This run uses the ASAP7 PDK with modified .lib files. The gates' delay, capacitance and power values were changed, so the results differ from those of the original ASAP7. The other PDK files (.lef, .gds, wire RC) are unchanged.

### config.mk
export PLATFORM = asap7
export DESIGN_NAME = conv_result_drain
export DESIGN_NICKNAME = d
export VERILOG_FILES = /design/src/rtl/conv_pkg.sv /design/src/rtl/conv_drain_fifo.sv /design/src/rtl/conv_result_drain.sv
export SDC_FILE = /design/constraint.sdc
export NUM_CORES = 1
export LEC_CHECK = 0
export BUFFER_PORTS_ARGS = -buffer_cell BUFx2_ASAP7_75t_R
export CORE_MARGIN = 1
export CORE_UTILIZATION = 55
export CORNER = WC
export DETAILED_ROUTE_END_ITERATION = 8
export GPL_TIMING_DRIVEN = 0
export PLACE_DENSITY = 0.79
export SLEW_MARGIN = 10
export SYNTH_ARGS = -nofsm -noshare
export SYNTH_HDL_FRONTEND = slang
export SYNTH_SLANG_ARGS = --single-unit
export WC_NLDM_LIB_FILES = /design/modified/asap7sc7p5t_AO_RVT_SS_nldm_211120.lib /design/modified/asap7sc7p5t_INVBUF_RVT_SS_nldm_220122.lib /design/modified/asap7sc7p5t_OA_RVT_SS_nldm_211120.lib /design/modified/asap7sc7p5t_SIMPLE_RVT_SS_nldm_211120.lib /design/modified/asap7sc7p5t_SEQ_RVT_SS_nldm_220123.lib
### constraint.sdc
# times in ps, capacitances in fF
create_clock -name clk -period 440 [get_ports clk]
set_input_delay 66 -clock clk [delete_from_list [all_inputs] [get_ports clk]]
set_output_delay 66 -clock clk [all_outputs]
set_load 0.5 [all_outputs]
### src/rtl/conv_pkg.sv
// Constants and types shared by the 2x2 convolution kernel and its result drain.
// The address layout matches the kernel's 8x8-addressed output buffer.
package conv_pkg;

  localparam int CONV_DATA_W = 32;
  localparam int CONV_ROW_W  = 3;
  localparam int CONV_COL_W  = 3;

  typedef struct packed {
    logic [CONV_ROW_W-1:0] row;
    logic [CONV_COL_W-1:0] col;
  } conv_addr_t;

  typedef enum logic [1:0] {
    ST_IDLE  = 2'd0,
    ST_READ  = 2'd1,
    ST_DRAIN = 2'd2
  } drain_state_e;

endpackage

### src/rtl/conv_drain_fifo.sv
// Small circular-buffer FIFO with an occupancy counter, used to absorb the
// buffer read latency and output back-pressure in the result drain.
module conv_drain_fifo #(
  parameter int W = 33,
  parameter int DEPTH = 2,
  localparam int OCC_W = $clog2(DEPTH + 1)
) (
  input  logic             clk,
  input  logic             rst_n,
  input  logic             wr_en,
  input  logic [W-1:0]     wr_data,
  input  logic             rd_en,
  output logic [W-1:0]     rd_data,
  output logic [OCC_W-1:0] count
);

  localparam int PTR_W = (DEPTH > 1) ? $clog2(DEPTH) : 1;

  logic [W-1:0]     mem_r [DEPTH];
  logic [PTR_W-1:0] wr_ptr_r;
  logic [PTR_W-1:0] rd_ptr_r;
  logic [OCC_W-1:0] count_r;

  function automatic logic [PTR_W-1:0] next_ptr(input logic [PTR_W-1:0] p);
    return (p == PTR_W'(DEPTH - 1)) ? PTR_W'(0) : p + PTR_W'(1);
  endfunction

  // Storage, pointer and occupancy update; simultaneous write and read keep the count
  always_ff @(posedge clk or negedge rst_n) begin
    if (!rst_n) begin
      for (int i = 0; i < DEPTH; i++) begin
        mem_r[i] <= W'(0);
      end
      wr_ptr_r <= PTR_W'(0);
      rd_ptr_r <= PTR_W'(0);
      count_r  <= OCC_W'(0);
    end else begin
      if (wr_en) begin
        mem_r[wr_ptr_r] <= wr_data;
        wr_ptr_r        <= next_ptr(wr_ptr_r);
      end
      if (rd_en) begin
        rd_ptr_r <= next_ptr(rd_ptr_r);
      end
      case ({wr_en, rd_en})
        2'b10:   count_r <= count_r + OCC_W'(1);
        2'b01:   count_r <= count_r - OCC_W'(1);
        default: count_r <= count_r;
      endcase
    end
  end

  assign rd_data = mem_r[rd_ptr_r];
  assign count   = count_r;

endmodule

### src/rtl/conv_result_drain.sv
// Reads the convolution result region back from the output buffer and streams
// it out row-major as a valid/ready word stream, tagging the final element.
module conv_result_drain
  import conv_pkg::*;
#(
  parameter int DATA_W     = CONV_DATA_W,
  parameter int ROW_W      = CONV_ROW_W,
  parameter int COL_W      = CONV_COL_W,
  parameter int ROWS       = 7,
  parameter int COLS       = 7,
  parameter int FIFO_DEPTH = 2
) (
  input  logic                   clk,
  input  logic                   rst_n,
  input  logic                   tstart,
  output logic                   busy,
  output logic                   done,
  output logic [ROW_W+COL_W-1:0] mem_addr,
  output logic                   mem_rd_en,
  input  logic [DATA_W-1:0]      mem_rd_data,
  output logic                   out_valid,
  input  logic                   out_ready,
  output logic [DATA_W-1:0]      out_data,
  output logic                   out_last
);

  localparam int OCC_W = $clog2(FIFO_DEPTH + 1);
  localparam int SUM_W = OCC_W + 1;

  drain_state_e     state_r;
  logic [ROW_W-1:0] row_r;
  logic [COL_W-1:0] col_r;
  logic             busy_r;
  logic             done_r;
  logic             inflight_r;
  logic             inflight_last_r;

  logic [OCC_W-1:0] fifo_count_s;
  logic [DATA_W:0]  fifo_rd_data_s;
  logic             pop_s;
  logic [SUM_W-1:0] credit_sum_s;
  logic             issue_s;
  logic             at_last_col_s;
  logic             issue_last_s;

  // Credit check: FIFO entries plus the returning read, less this cycle's pop, must leave room
  always_comb begin
    pop_s         = out_valid & out_ready;
    credit_sum_s  = {1'b0, fifo_count_s} + SUM_W'(inflight_r) - SUM_W'(pop_s);
    issue_s       = (state_r == ST_READ) && (credit_sum_s < SUM_W'(FIFO_DEPTH));
    at_last_col_s = (col_r == COL_W'(COLS - 1));
    issue_last_s  = issue_s && at_last_col_s && (row_r == ROW_W'(ROWS - 1));
  end

  // Control FSM, address counters and the read-return pipeline stage
  always_ff @(posedge clk or negedge rst_n) begin
    if (!rst_n) begin
      state_r         <= ST_IDLE;
      row_r           <= ROW_W'(0);
      col_r           <= COL_W'(0);
      busy_r          <= 1'b0;
      done_r          <= 1'b0;
      inflight_r      <= 1'b0;
      inflight_last_r <= 1'b0;
    end else begin
      done_r          <= 1'b0;
      inflight_r      <= issue_s;
      inflight_last_r <= issue_last_s;
      case (state_r)
        ST_IDLE: begin
          if (tstart) begin
            state_r <= ST_READ;
            row_r   <= ROW_W'(0);
            col_r   <= COL_W'(0);
            busy_r  <= 1'b1;
          end
        end
        ST_READ: begin
          if (issue_s) begin
            if (at_last_col_s) begin
              col_r <= COL_W'(0);
              row_r <= row_r + ROW_W'(1);
            end else begin
              col_r <= col_r + COL_W'(1);
            end
            if (issue_last_s) begin
              state_r <= ST_DRAIN;
            end
          end
        end
        ST_DRAIN: begin
          if (pop_s && out_last) begin
            state_r <= ST_IDLE;
            busy_r  <= 1'b0;
            done_r  <= 1'b1;
          end
        end
        default: begin
          state_r <= ST_IDLE;
          busy_r  <= 1'b0;
        end
      endcase
    end
  end

  conv_drain_fifo #(
    .W     (DATA_W + 1),
    .DEPTH (FIFO_DEPTH)
  ) u_fifo (
    .clk     (clk),
    .rst_n   (rst_n),
    .wr_en   (inflight_r),
    .wr_data ({inflight_last_r, mem_rd_data}),
    .rd_en   (pop_s),
    .rd_data (fifo_rd_data_s),
    .count   (fifo_count_s)
  );

  assign busy      = busy_r;
  assign done      = done_r;
  assign mem_rd_en = issue_s;
  assign mem_addr  = {row_r, col_r};
  assign out_valid = (fifo_count_s != OCC_W'(0));
  assign out_data  = fifo_rd_data_s[DATA_W-1:0];
  assign out_last  = fifo_rd_data_s[DATA_W];

endmodule

### asap7_excerpts/config.mk
# Excerpt of asap7/config.mk
# The design's config.mk overrides what is set with ?=.
export DONT_USE_CELLS          = *x1p*_ASAP7* *xp*_ASAP7*
export DONT_USE_CELLS          += SDF* ICG*
export IO_PLACER_H             ?= M4
export IO_PLACER_V             ?= M5
export PLACE_DENSITY ?= 0.60
export MIN_ROUTING_LAYER       ?= M2
export MIN_CLK_ROUTING_LAYER   ?= M4
export MAX_ROUTING_LAYER       ?= M7
### asap7_excerpts/tech.lef
# Excerpt of asap7/lef/asap7_tech_1x_201209.lef
LAYER M1
  TYPE ROUTING ;
  DIRECTION VERTICAL ;
  PITCH 0.036 ;
  WIDTH 0.018 ;
END M1
LAYER M2
  TYPE ROUTING ;
  DIRECTION HORIZONTAL ;
  WIDTH 0.018 ;
  PITCH 0.045 0.036 ;
END M2
LAYER M3
  TYPE ROUTING ;
  DIRECTION VERTICAL ;
  PITCH 0.036 ;
  WIDTH 0.018 ;
END M3
LAYER M4
  TYPE ROUTING ;
  DIRECTION HORIZONTAL ;
  PITCH 0.048 ;
  WIDTH 0.024 ;
END M4
LAYER M5
  TYPE ROUTING ;
  DIRECTION VERTICAL ;
  PITCH 0.048 ;
  WIDTH 0.024 ;
END M5
LAYER M6
  TYPE ROUTING ;
  DIRECTION HORIZONTAL ;
  PITCH 0.064 ;
  WIDTH 0.032 ;
END M6
LAYER M7
  TYPE ROUTING ;
  DIRECTION VERTICAL ;
  PITCH 0.064 ;
  WIDTH 0.032 ;
  TYPE ROUTING ;
  DIRECTION VERTICAL ;
END M7
# Excerpt of asap7/lef/asap7sc7p5t_28_R_1x_220121a.lef
SITE asap7sc7p5t
  CLASS CORE ;
  SIZE 0.054 BY 0.270 ;
END asap7sc7p5t
### asap7_excerpts/setRC.tcl
# Excerpt of asap7/setRC.tcl
# kohm/um and fF/um, for estimates until the routed wires are extracted.
set_layer_rc -layer M2 -resistance 4.62311E-02 -capacitance 1.84542E-01
set_layer_rc -layer M3 -resistance 3.63251E-02 -capacitance 1.53955E-01
set_layer_rc -layer M4 -resistance 2.03083E-02 -capacitance 1.89434E-01
set_layer_rc -layer M5 -resistance 1.93005E-02 -capacitance 1.71593E-01
set_layer_rc -layer M6 -resistance 1.18619E-02 -capacitance 1.76146E-01
set_layer_rc -layer M7 -resistance 1.25311E-02 -capacitance 1.47030E-01
set_wire_rc -signal -resistance 3.23151E-02 -capacitance 1.73323E-01
set_wire_rc -clock -resistance 5.13971E-02 -capacitance 1.44549E-01
### asap7_excerpts/modified/cells.lib
/* modified .lib (not the original values) */
/* Excerpt of the modified library that the flow read. It holds, for a selection of cell families,
   the type with the most total area after synthesis. Some cells of the worst setup path after
   synthesis are included. Delay tables are given for some arcs of that path, cut to the rows and
   columns near its slews and loads. Where several tables fit an arc's edges, the slowest sets its
   delay; tables that set no delay on this path are left out. Further tables are examples, with
   their first few index points only. All files have the units and conditions of the first. Other
   cells, attributes and tables are omitted. */
/* /design/modified/asap7sc7p5t_AO_RVT_SS_nldm_211120.lib (modified) */
library (asap7sc7p5t_AO_RVT_SS_nldm_211120) {
  delay_model : table_lookup;
  capacitive_load_unit (1,ff);
  leakage_power_unit : "1pW";
  time_unit : "1ps";
  voltage_unit : "1V";
  input_threshold_pct_fall : 50;
  input_threshold_pct_rise : 50;
  nom_voltage : 0.63;
  output_threshold_pct_fall : 50;
  output_threshold_pct_rise : 50;
  slew_lower_threshold_pct_fall : 10;
  slew_lower_threshold_pct_rise : 10;
  slew_upper_threshold_pct_fall : 90;
  slew_upper_threshold_pct_rise : 90;
  lu_table_template (delay_template_7x7_x1) {
    variable_1 : input_net_transition;
    variable_2 : total_output_net_capacitance;
  }
  power_lut_template (power_template_7x7_x1) {
    variable_1 : input_transition_time;
    variable_2 : total_output_net_capacitance;
  }
  cell (AO21x1_ASAP7_75t_R) {
    area : 0.08748;
    leakage_power () {
      value : 2457.18;
    }
    pin (Y) {
      direction : output;
      function : "(A1 * A2) + (B)";
      timing () {
        related_pin : "A1";
        timing_sense : positive_unate;
        timing_type : combinational;
        cell_rise (delay_template_7x7_x1) {
          index_1 ("5, 10");
          index_2 ("0.72, 1.44");
          values ( \
            "27.9647, 33.9153", \
            "29.3957, 35.3499" \
          );
        }
      }
      internal_power () {
        related_pin : "B";
        when : "(!A1 * !A2)";
        rise_power (power_template_7x7_x1) {
          index_1 ("5, 10, 20");
          index_2 ("0.72, 1.44, 2.88");
          values ( \
            "0.0635769, 0.0656625, 0.0672564", \
            "0.0617353, 0.0639016, 0.0656461", \
            "0.0583493, 0.0602661, 0.0624365" \
          );
        }
      }
    }
    pin (A1) {
      direction : input;
      capacitance : 0.43733;
    }
    pin (A2) {
      direction : input;
      capacitance : 0.449014;
    }
    pin (B) {
      direction : input;
      capacitance : 0.44977;
    }
  }
}
/* /design/modified/asap7sc7p5t_INVBUF_RVT_SS_nldm_220122.lib (modified) */
library (asap7sc7p5t_INVBUF_RVT_SS_nldm_211120) {
  lu_table_template (delay_template_7x7_x1) {
    variable_1 : input_net_transition;
    variable_2 : total_output_net_capacitance;
  }
  cell (BUFx2_ASAP7_75t_R) {
    area : 0.0729;
    leakage_power () {
      value : 2149.93;
    }
    pin (Y) {
      direction : output;
      function : "A";
      timing () {
        related_pin : "A";
        timing_sense : positive_unate;
        timing_type : combinational;
        cell_fall (delay_template_7x7_x1) {
          index_1 ("10, 20, 40, 80, 160");
          index_2 ("1.44, 2.88, 5.76, 11.52");
          values ( \
            "39.9054, 46.2052, 56.9639, 76.6518", \
            "44.8234, 51.1455, 61.8898, 81.6125", \
            "54.3853, 60.7179, 71.4194, 90.9376", \
            "69.4771, 76.2294, 87.3427, 107.173", \
            "89.2088, 96.6848, 108.381, 128.721" \
          );
        }
      }
    }
    pin (A) {
      direction : input;
      capacitance : 0.45585;
    }
  }
  cell (INVx1_ASAP7_75t_R) {
    area : 0.04374;
    leakage_power () {
      value : 841.518;
    }
    pin (Y) {
      direction : output;
      function : "!A";
      timing () {
        related_pin : "A";
        timing_sense : negative_unate;
        timing_type : combinational;
        cell_rise (delay_template_7x7_x1) {
          index_1 ("5, 10");
          index_2 ("0.72, 1.44, 2.88");
          values ( \
            "12.2213, 17.9867, 29.3708", \
            "14.3978, 20.2029, 31.6001" \
          );
        }
      }
    }
    pin (A) {
      direction : input;
      capacitance : 0.601917;
    }
  }
}
/* /design/modified/asap7sc7p5t_OA_RVT_SS_nldm_211120.lib (modified) */
library (asap7sc7p5t_OA_RVT_SS_nldm_211120) {
  lu_table_template (delay_template_7x7_x1) {
    variable_1 : input_net_transition;
    variable_2 : total_output_net_capacitance;
  }
  cell (OA21x2_ASAP7_75t_R) {
    area : 0.10206;
    leakage_power () {
      value : 2745.25;
    }
    pin (Y) {
      direction : output;
      function : "(A1 * B) + (A2 * B)";
      timing () {
        related_pin : "B";
        timing_sense : positive_unate;
        timing_type : combinational;
        when : "(A1 * !A2)";
        cell_rise (delay_template_7x7_x1) {
          index_1 ("20, 40");
          index_2 ("1.44, 2.88");
          values ( \
            "26.4285, 30.7738", \
            "30.1406, 34.4834" \
          );
        }
      }
    }
    pin (A1) {
      direction : input;
      capacitance : 0.461705;
    }
    pin (A2) {
      direction : input;
      capacitance : 0.488632;
    }
    pin (B) {
      direction : input;
      capacitance : 0.478447;
    }
  }
}
/* /design/modified/asap7sc7p5t_SIMPLE_RVT_SS_nldm_211120.lib (modified) */
library (asap7sc7p5t_SIMPLE_RVT_SS_nldm_211120) {
  lu_table_template (delay_template_7x7_x1) {
    variable_1 : input_net_transition;
    variable_2 : total_output_net_capacitance;
  }
  power_lut_template (power_template_7x7_x1) {
    variable_1 : input_transition_time;
    variable_2 : total_output_net_capacitance;
  }
  cell (AND3x1_ASAP7_75t_R) {
    area : 0.08748;
    leakage_power () {
      value : 2412.48;
    }
    pin (Y) {
      direction : output;
      function : "(A * B * C)";
      timing () {
        related_pin : "A";
        timing_sense : positive_unate;
        timing_type : combinational;
        cell_rise (delay_template_7x7_x1) {
          index_1 ("5, 10, 20");
          index_2 ("0.72, 1.44");
          values ( \
            "32.363, 38.2503", \
            "33.5846, 39.4372", \
            "36.3848, 42.2546" \
          );
        }
      }
    }
    pin (A) {
      direction : input;
      capacitance : 0.559641;
    }
    pin (B) {
      direction : input;
      capacitance : 0.521356;
    }
    pin (C) {
      direction : input;
      capacitance : 0.52055;
    }
  }
  cell (NAND2x1_ASAP7_75t_R) {
    area : 0.08748;
    leakage_power () {
      value : 866.915;
    }
    pin (Y) {
      direction : output;
      function : "(!A) + (!B)";
      timing () {
        related_pin : "B";
        timing_sense : negative_unate;
        timing_type : combinational;
        cell_rise (delay_template_7x7_x1) {
          index_1 ("40, 80");
          index_2 ("0.72, 1.44, 2.88");
          values ( \
            "19.8707, 25.2734, 33.7313", \
            "26.4649, 33.8085, 45.2579" \
          );
        }
      }
    }
    pin (A) {
      direction : input;
      capacitance : 0.998891;
    }
    pin (B) {
      direction : input;
      capacitance : 0.9984;
    }
  }
  cell (NOR2x1_ASAP7_75t_R) {
    area : 0.08748;
    leakage_power () {
      value : 1190.23;
    }
    pin (Y) {
      direction : output;
      function : "(!A * !B)";
      timing () {
        related_pin : "A";
        timing_sense : negative_unate;
        timing_type : combinational;
        cell_rise (delay_template_7x7_x1) {
          index_1 ("5, 10, 20");
          index_2 ("0.72, 1.44, 2.88");
          values ( \
            "10.8769, 14.5039, 21.6789", \
            "12.1499, 15.8039, 23.0084", \
            "14.3537, 18.035, 25.2833" \
          );
        }
      }
      internal_power () {
        related_pin : "B";
        rise_power (power_template_7x7_x1) {
          index_1 ("5, 10, 20");
          index_2 ("0.72, 1.44");
          values ( \
            "0.118182, 0.119902", \
            "0.115013, 0.117076", \
            "0.112457, 0.114135" \
          );
        }
      }
    }
    pin (A) {
      direction : input;
      capacitance : 0.73336;
    }
    pin (B) {
      direction : input;
      capacitance : 0.74541;
    }
  }
  cell (OR3x1_ASAP7_75t_R) {
    area : 0.08748;
    leakage_power () {
      value : 937.357;
    }
    pin (Y) {
      direction : output;
      function : "(A) + (B) + (C)";
      timing () {
        related_pin : "A";
        timing_sense : positive_unate;
        timing_type : combinational;
        cell_rise (delay_template_7x7_x1) {
          index_1 ("5, 10");
          index_2 ("0.72, 1.44, 2.88");
          values ( \
            "24.641, 30.8835, 42.8453", \
            "26.8749, 33.148, 45.1662" \
          );
        }
      }
    }
    pin (A) {
      direction : input;
      capacitance : 0.620572;
    }
    pin (B) {
      direction : input;
      capacitance : 0.57732;
    }
    pin (C) {
      direction : input;
      capacitance : 0.577909;
    }
  }
  cell (TIEHIx1_ASAP7_75t_R) {
    area : 0.04374;
    leakage_power () {
      value : 0.914101;
    }
    pin (H) {
      direction : output;
      function : "1";
    }
  }
  cell (XNOR2x2_ASAP7_75t_R) {
    area : 0.16038;
    leakage_power () {
      value : 4919.94;
    }
    pin (Y) {
      direction : output;
      function : "(A * B) + (!A * !B)";
      timing () {
        related_pin : "A";
        timing_sense : positive_unate;
        timing_type : combinational;
        when : "B";
        cell_rise (delay_template_7x7_x1) {
          index_1 ("5, 10");
          index_2 ("1.44, 2.88");
          values ( \
            "34.1595, 40.4636", \
            "35.5771, 41.8835" \
          );
        }
      }
    }
    pin (A) {
      direction : input;
      capacitance : 1.01045;
    }
    pin (B) {
      direction : input;
      capacitance : 0.961846;
    }
  }
}
/* /design/modified/asap7sc7p5t_SEQ_RVT_SS_nldm_220123.lib (modified) */
library (asap7sc7p5t_SEQ_RVT_SS_nldm_220123) {
  lu_table_template (delay_template_7x7) {
    variable_1 : input_net_transition;
    variable_2 : total_output_net_capacitance;
  }
  power_lut_template (passive_power_template_7x1) {
    variable_1 : input_transition_time;
  }
  cell (DFFASRHQNx1_ASAP7_75t_R) {
    area : 0.37908;
    leakage_power () {
      value : 5085.58;
    }
    pin (QN) {
      direction : output;
      function : "IQN";
      timing () {
        related_pin : "CLK";
        timing_sense : non_unate;
        timing_type : rising_edge;
        cell_fall (delay_template_7x7) {
          index_1 ("5, 10");
          index_2 ("0.72, 1.44");
          values ( \
            "98.8247, 110.329", \
            "101.078, 112.608" \
          );
        }
      }
    }
    pin (CLK) {
      direction : input;
      capacitance : 0.47738;
      internal_power () {
        when : "(!D * !RESETN * !SETN * !QN)";
        rise_power (passive_power_template_7x1) {
          index_1 ("5, 10");
          values ( \
            "0.188919, 0.187519" \
          );
        }
      }
    }
    pin (D) {
      direction : input;
      capacitance : 0.580592;
    }
    pin (RESETN) {
      direction : input;
      capacitance : 0.774428;
    }
    pin (SETN) {
      direction : input;
      capacitance : 1.12905;
    }
    ff (IQN,IQNN) {
      clear : "!SETN";
      clocked_on : "CLK";
      next_state : "!D";
      preset : "!RESETN";
    }
  }
}
# results with the modified .lib
* Cells and area after synthesis, for the excerpt's cell types *
cells by type
  library cell      number  area (um2)
  DFFASRHQNx1       82      31.085
  NOR2x1            66      5.774
  AO21x1            63      5.511
  OA21x2            41      4.184
  NAND2x1           42      3.674
  INVx1             48      2.100
  BUFx2             19      1.385
  AND3x1            7       0.612
  OR3x1             5       0.437
  XNOR2x2           2       0.321
  TIEHIx1           1       0.044
  other types (21)  42      4.797
  total             418     59.924

* Worst setup path after synthesis, arc by arc *
No wires, ideal clock.

start of the path
  path kind = register to output
  launch clock arrival = 0.0 ps

arc by arc
  library cell  pins       transitions   input transition (ps)  fanout  output load (fF)  arc delay (ps)
  DFFASRHQNx1   CLK to QN  rise to fall  0.0                    1       0.46              92.4
  BUFx2         A to Y     fall to fall  38.7                   4       2.40              58.0
  BUFx2         A to Y     fall to fall  27.1                   10      7.25              70.3
  BUFx2         A to Y     fall to fall  58.1                   10      9.98              93.0
  NAND2x1       B to Y     fall to rise  76.8                   1       0.48              23.5
  OA21x2        B to Y     rise to rise  26.2                   1       0.50              24.8

at the end point
  arrival = 362.0 ps
  data required time = 374.0 ps
  path slack = 12.0 ps

# results with the modified .lib
==> run metrics <==
outcome finished with violations; violated checks setup timing; most frequent cells in the layout BUFx2, DFFASRHQNx1, TIEHIx1; mean cell area of the mapped netlist around 0.14 um2; Final setup viols 101; CTS Buffer Depth 2; chip width between 10 and 15 um; Slew HR about a third; CTS H-tree lvls 3; die height approximately 12 um; I/O pin total 79; Cell Area, Synth between 50 and 60 um2; Slew Viols, Final 0; dpl hpwl between 800 and 900 um; Max-cap violations 0; die area ~150 um2; initial core utilization about 56%; most common cell after layout, fill and taps aside BUFx2; number of global-route vias before repair approximately 4700; Worst setup EP type output pin; WP data arrival just over 500 ps; Max VDD drop 0.00540 V; worst hold path stage count 4; critical path type flop to output pin; Required @ worst endpoint 374 ps; post-route ant nets 0; GPL Wtd Cong 0.536; first-iteration detailed-routing DRC count 94; FF+latch count, synth 82; final worst slack -130 ps; cell count after synthesis about 420; Reg2Reg Depth 9; routed vias ~5100; Slew @ Worst Pin ~220 ps; largest net degree at the start of global routing 36; worst skew pair latency approximately 150 ps; RSZ-0062 raised after global routing yes; clock tree sinks a little over 80; leakage power between 1000 and 1500 nW; drt first pass iters 2; Worst Skew between 10 and 15 ps; vias per cell between 6 and 7; Num CTS Buffers 9; root buffer cell BUFx2; Residual DRC 0; grt total ovfl 0; global-route wire length before repair 2.13 mm; Final Cell Area around 90 um2; hold slack 10.7 ps; WL per Instance about 1.9 um; antenna fix cells 0; Reg clk slew, reported paths roughly 97 ps; Routed WL about 1.5 mm; startpoint types flop; CTS tree built; Hold Path Class input port to flop; count of yosys warnings during synthesis 1; area grow syn2layout 51.6%; clock period minus worst slack about 570 ps; layout net count between 700 and 800; layout cell share with drive strength beyond 1 45.2%; fmax 1750 MHz; Netlist cell types 32; dpl cell area approximately 70 um2; # port buffers 77; row count 38; Pwr Total about 0.96 mW; PwrDens ~11000 nW/um2; crit path max fanout 6; total track usage about a tenth; core area ~110 um2; fin crit share 130%; register area share after synthesis around half; Fin. Hold Viols 0
worst max-delay path: stages, from the launching register on:
cell and delay, ps:
DFFASRHQNx1 137, BUFx6f 56, BUFx12f 45, BUFx12f 45
NAND2x1 15, OA21x2 26, BUFx2 33
flip-flops by register name (all words and copies together) (netlist names):
register	count
busy	1
col_r	3
done	1
inflight_last_r	1
inflight_r	1
row_r	3
state_r	2
u_fifo.count	2
u_fifo.mem_r	66
u_fifo.rd_ptr_r	1
u_fifo.wr_ptr_r	1
repair_timing:
action,in CTS,in global routing
gates resized for setup,93,74
pin swaps,8,61
setup buffers,21,22
cloned,3,7
hold buffers,71,12
setup endpoints to repair,104,113
endpoints found under the hold margin,127,20
path summary, 6_finish.rpt:
kind                                                  start                      endpoint  slack (ps)
worst max-delay path            u_fifo.rd_ptr_r$_DFFE_PN0P_                   out_data[4]        -130
worst min-delay path                        mem_rd_data[17]  u_fifo.mem_r[50]$_DFFE_PN0P_          11
worst max register to register  u_fifo.count[1]$_DFFE_PN0P_          col_r[1]$_DFFE_PN0P_         -41
worst min register to register    inflight_last_r$_DFF_PN0_  u_fifo.mem_r[65]$_DFFE_PN0P_         110
max in group asynchronous                             rst_n  u_fifo.mem_r[55]$_DFFE_PN0P_         293
min in group asynchronous                             rst_n          row_r[2]$_DFFE_PN0P_          24
routing by layer:
layer | track usage (%) | vias to the layer above | routed length, um
M7 | 0 | - | 0
M6 | 0 | 0 | 0
M5 | 3.78 | 0 | 59
M4 | 2.61 | 59 | 179
M3 | 22.1 | 434 | 799
M2 | 23.7 | 2732 | 469
M1 | - | 1854 | -
cell families after synthesis:
family | after synthesis | share of synthesized area, %
buffers and inverters | 80 | 8.05
AND/OR/NAND/NOR | 132 | 19.5
other | 1 | 0.0730
AO/OA/AOI/OAI | 120 | 19.7
XOR/XNOR | 3 | 0.803
flip-flops | 82 | 51.9
area by class of cell:
cell class	count	area [um2]
clock inverter	5	0.452
tie	82	3.59
timing repair buffer	212	19.7
clock buffer	11	1.06
tap	76	2.22
fill	381	15.5
inverter	49	2.27
sequential	82	31.1
multi-input combinational	256	24.9
buffer	27	5.55
where the power goes:
| part | leakage [nW] | internal, mW | switching [mW] |
|---|---|---|---|
| combinational | 941 | 0.274 | 0.286 |
| clock | 28.2 | 0.0202 | 0.0671 |
| sequential | 239 | 0.249 | 0.0591 |
| total | 1210 | 0.543 | 0.412 |
synthesized netlist by cell type:
library cell	number	area [um2]
DFFASRHQNx1	82	31.1
NOR2x1	66	5.77
AO21x1	63	5.51
INVx1	48	2.10
NAND2x1	42	3.67
OA21x2	41	4.18
BUFx2	19	1.39
AND3x1	7	0.612
BUFx3	7	0.612
AND2x2	5	0.437
OR3x1	5	0.437
OAI21x1	4	0.467
BUFx6f	3	0.437
AND4x2	2	0.233
AO32x1	2	0.233
AOI211x1	2	0.350
AOI21x1	2	0.233
BUFx4f	2	0.233
OA211x2	2	0.233
XNOR2x2	2	0.321
AND4x1	1	0.102
AO21x2	1	0.102
AO22x1	1	0.131
AOI221x1	1	0.204
INVx2	1	0.0583
OAI22x1	1	0.146
OR2x2	1	0.0875
OR4x1	1	0.102
OR4x2	1	0.117
OR5x1	1	0.117
TIEHIx1	1	0.0437
XOR2x2	1	0.160
stage by stage:
step	std cells	setup WS, ps	util [%]	TNS, ps
after floorplan	499	12.0	-	0
after global placement	652	-54.0	67.0	-1359
after CTS	764	-128	78.9	-5032
after detailed placement	654	-56.9	67.7	-1465
final	800	-130	85.4	-5474
after global routing	800	-153	85.4	-6670
Power figures use the tool's default switching activity.
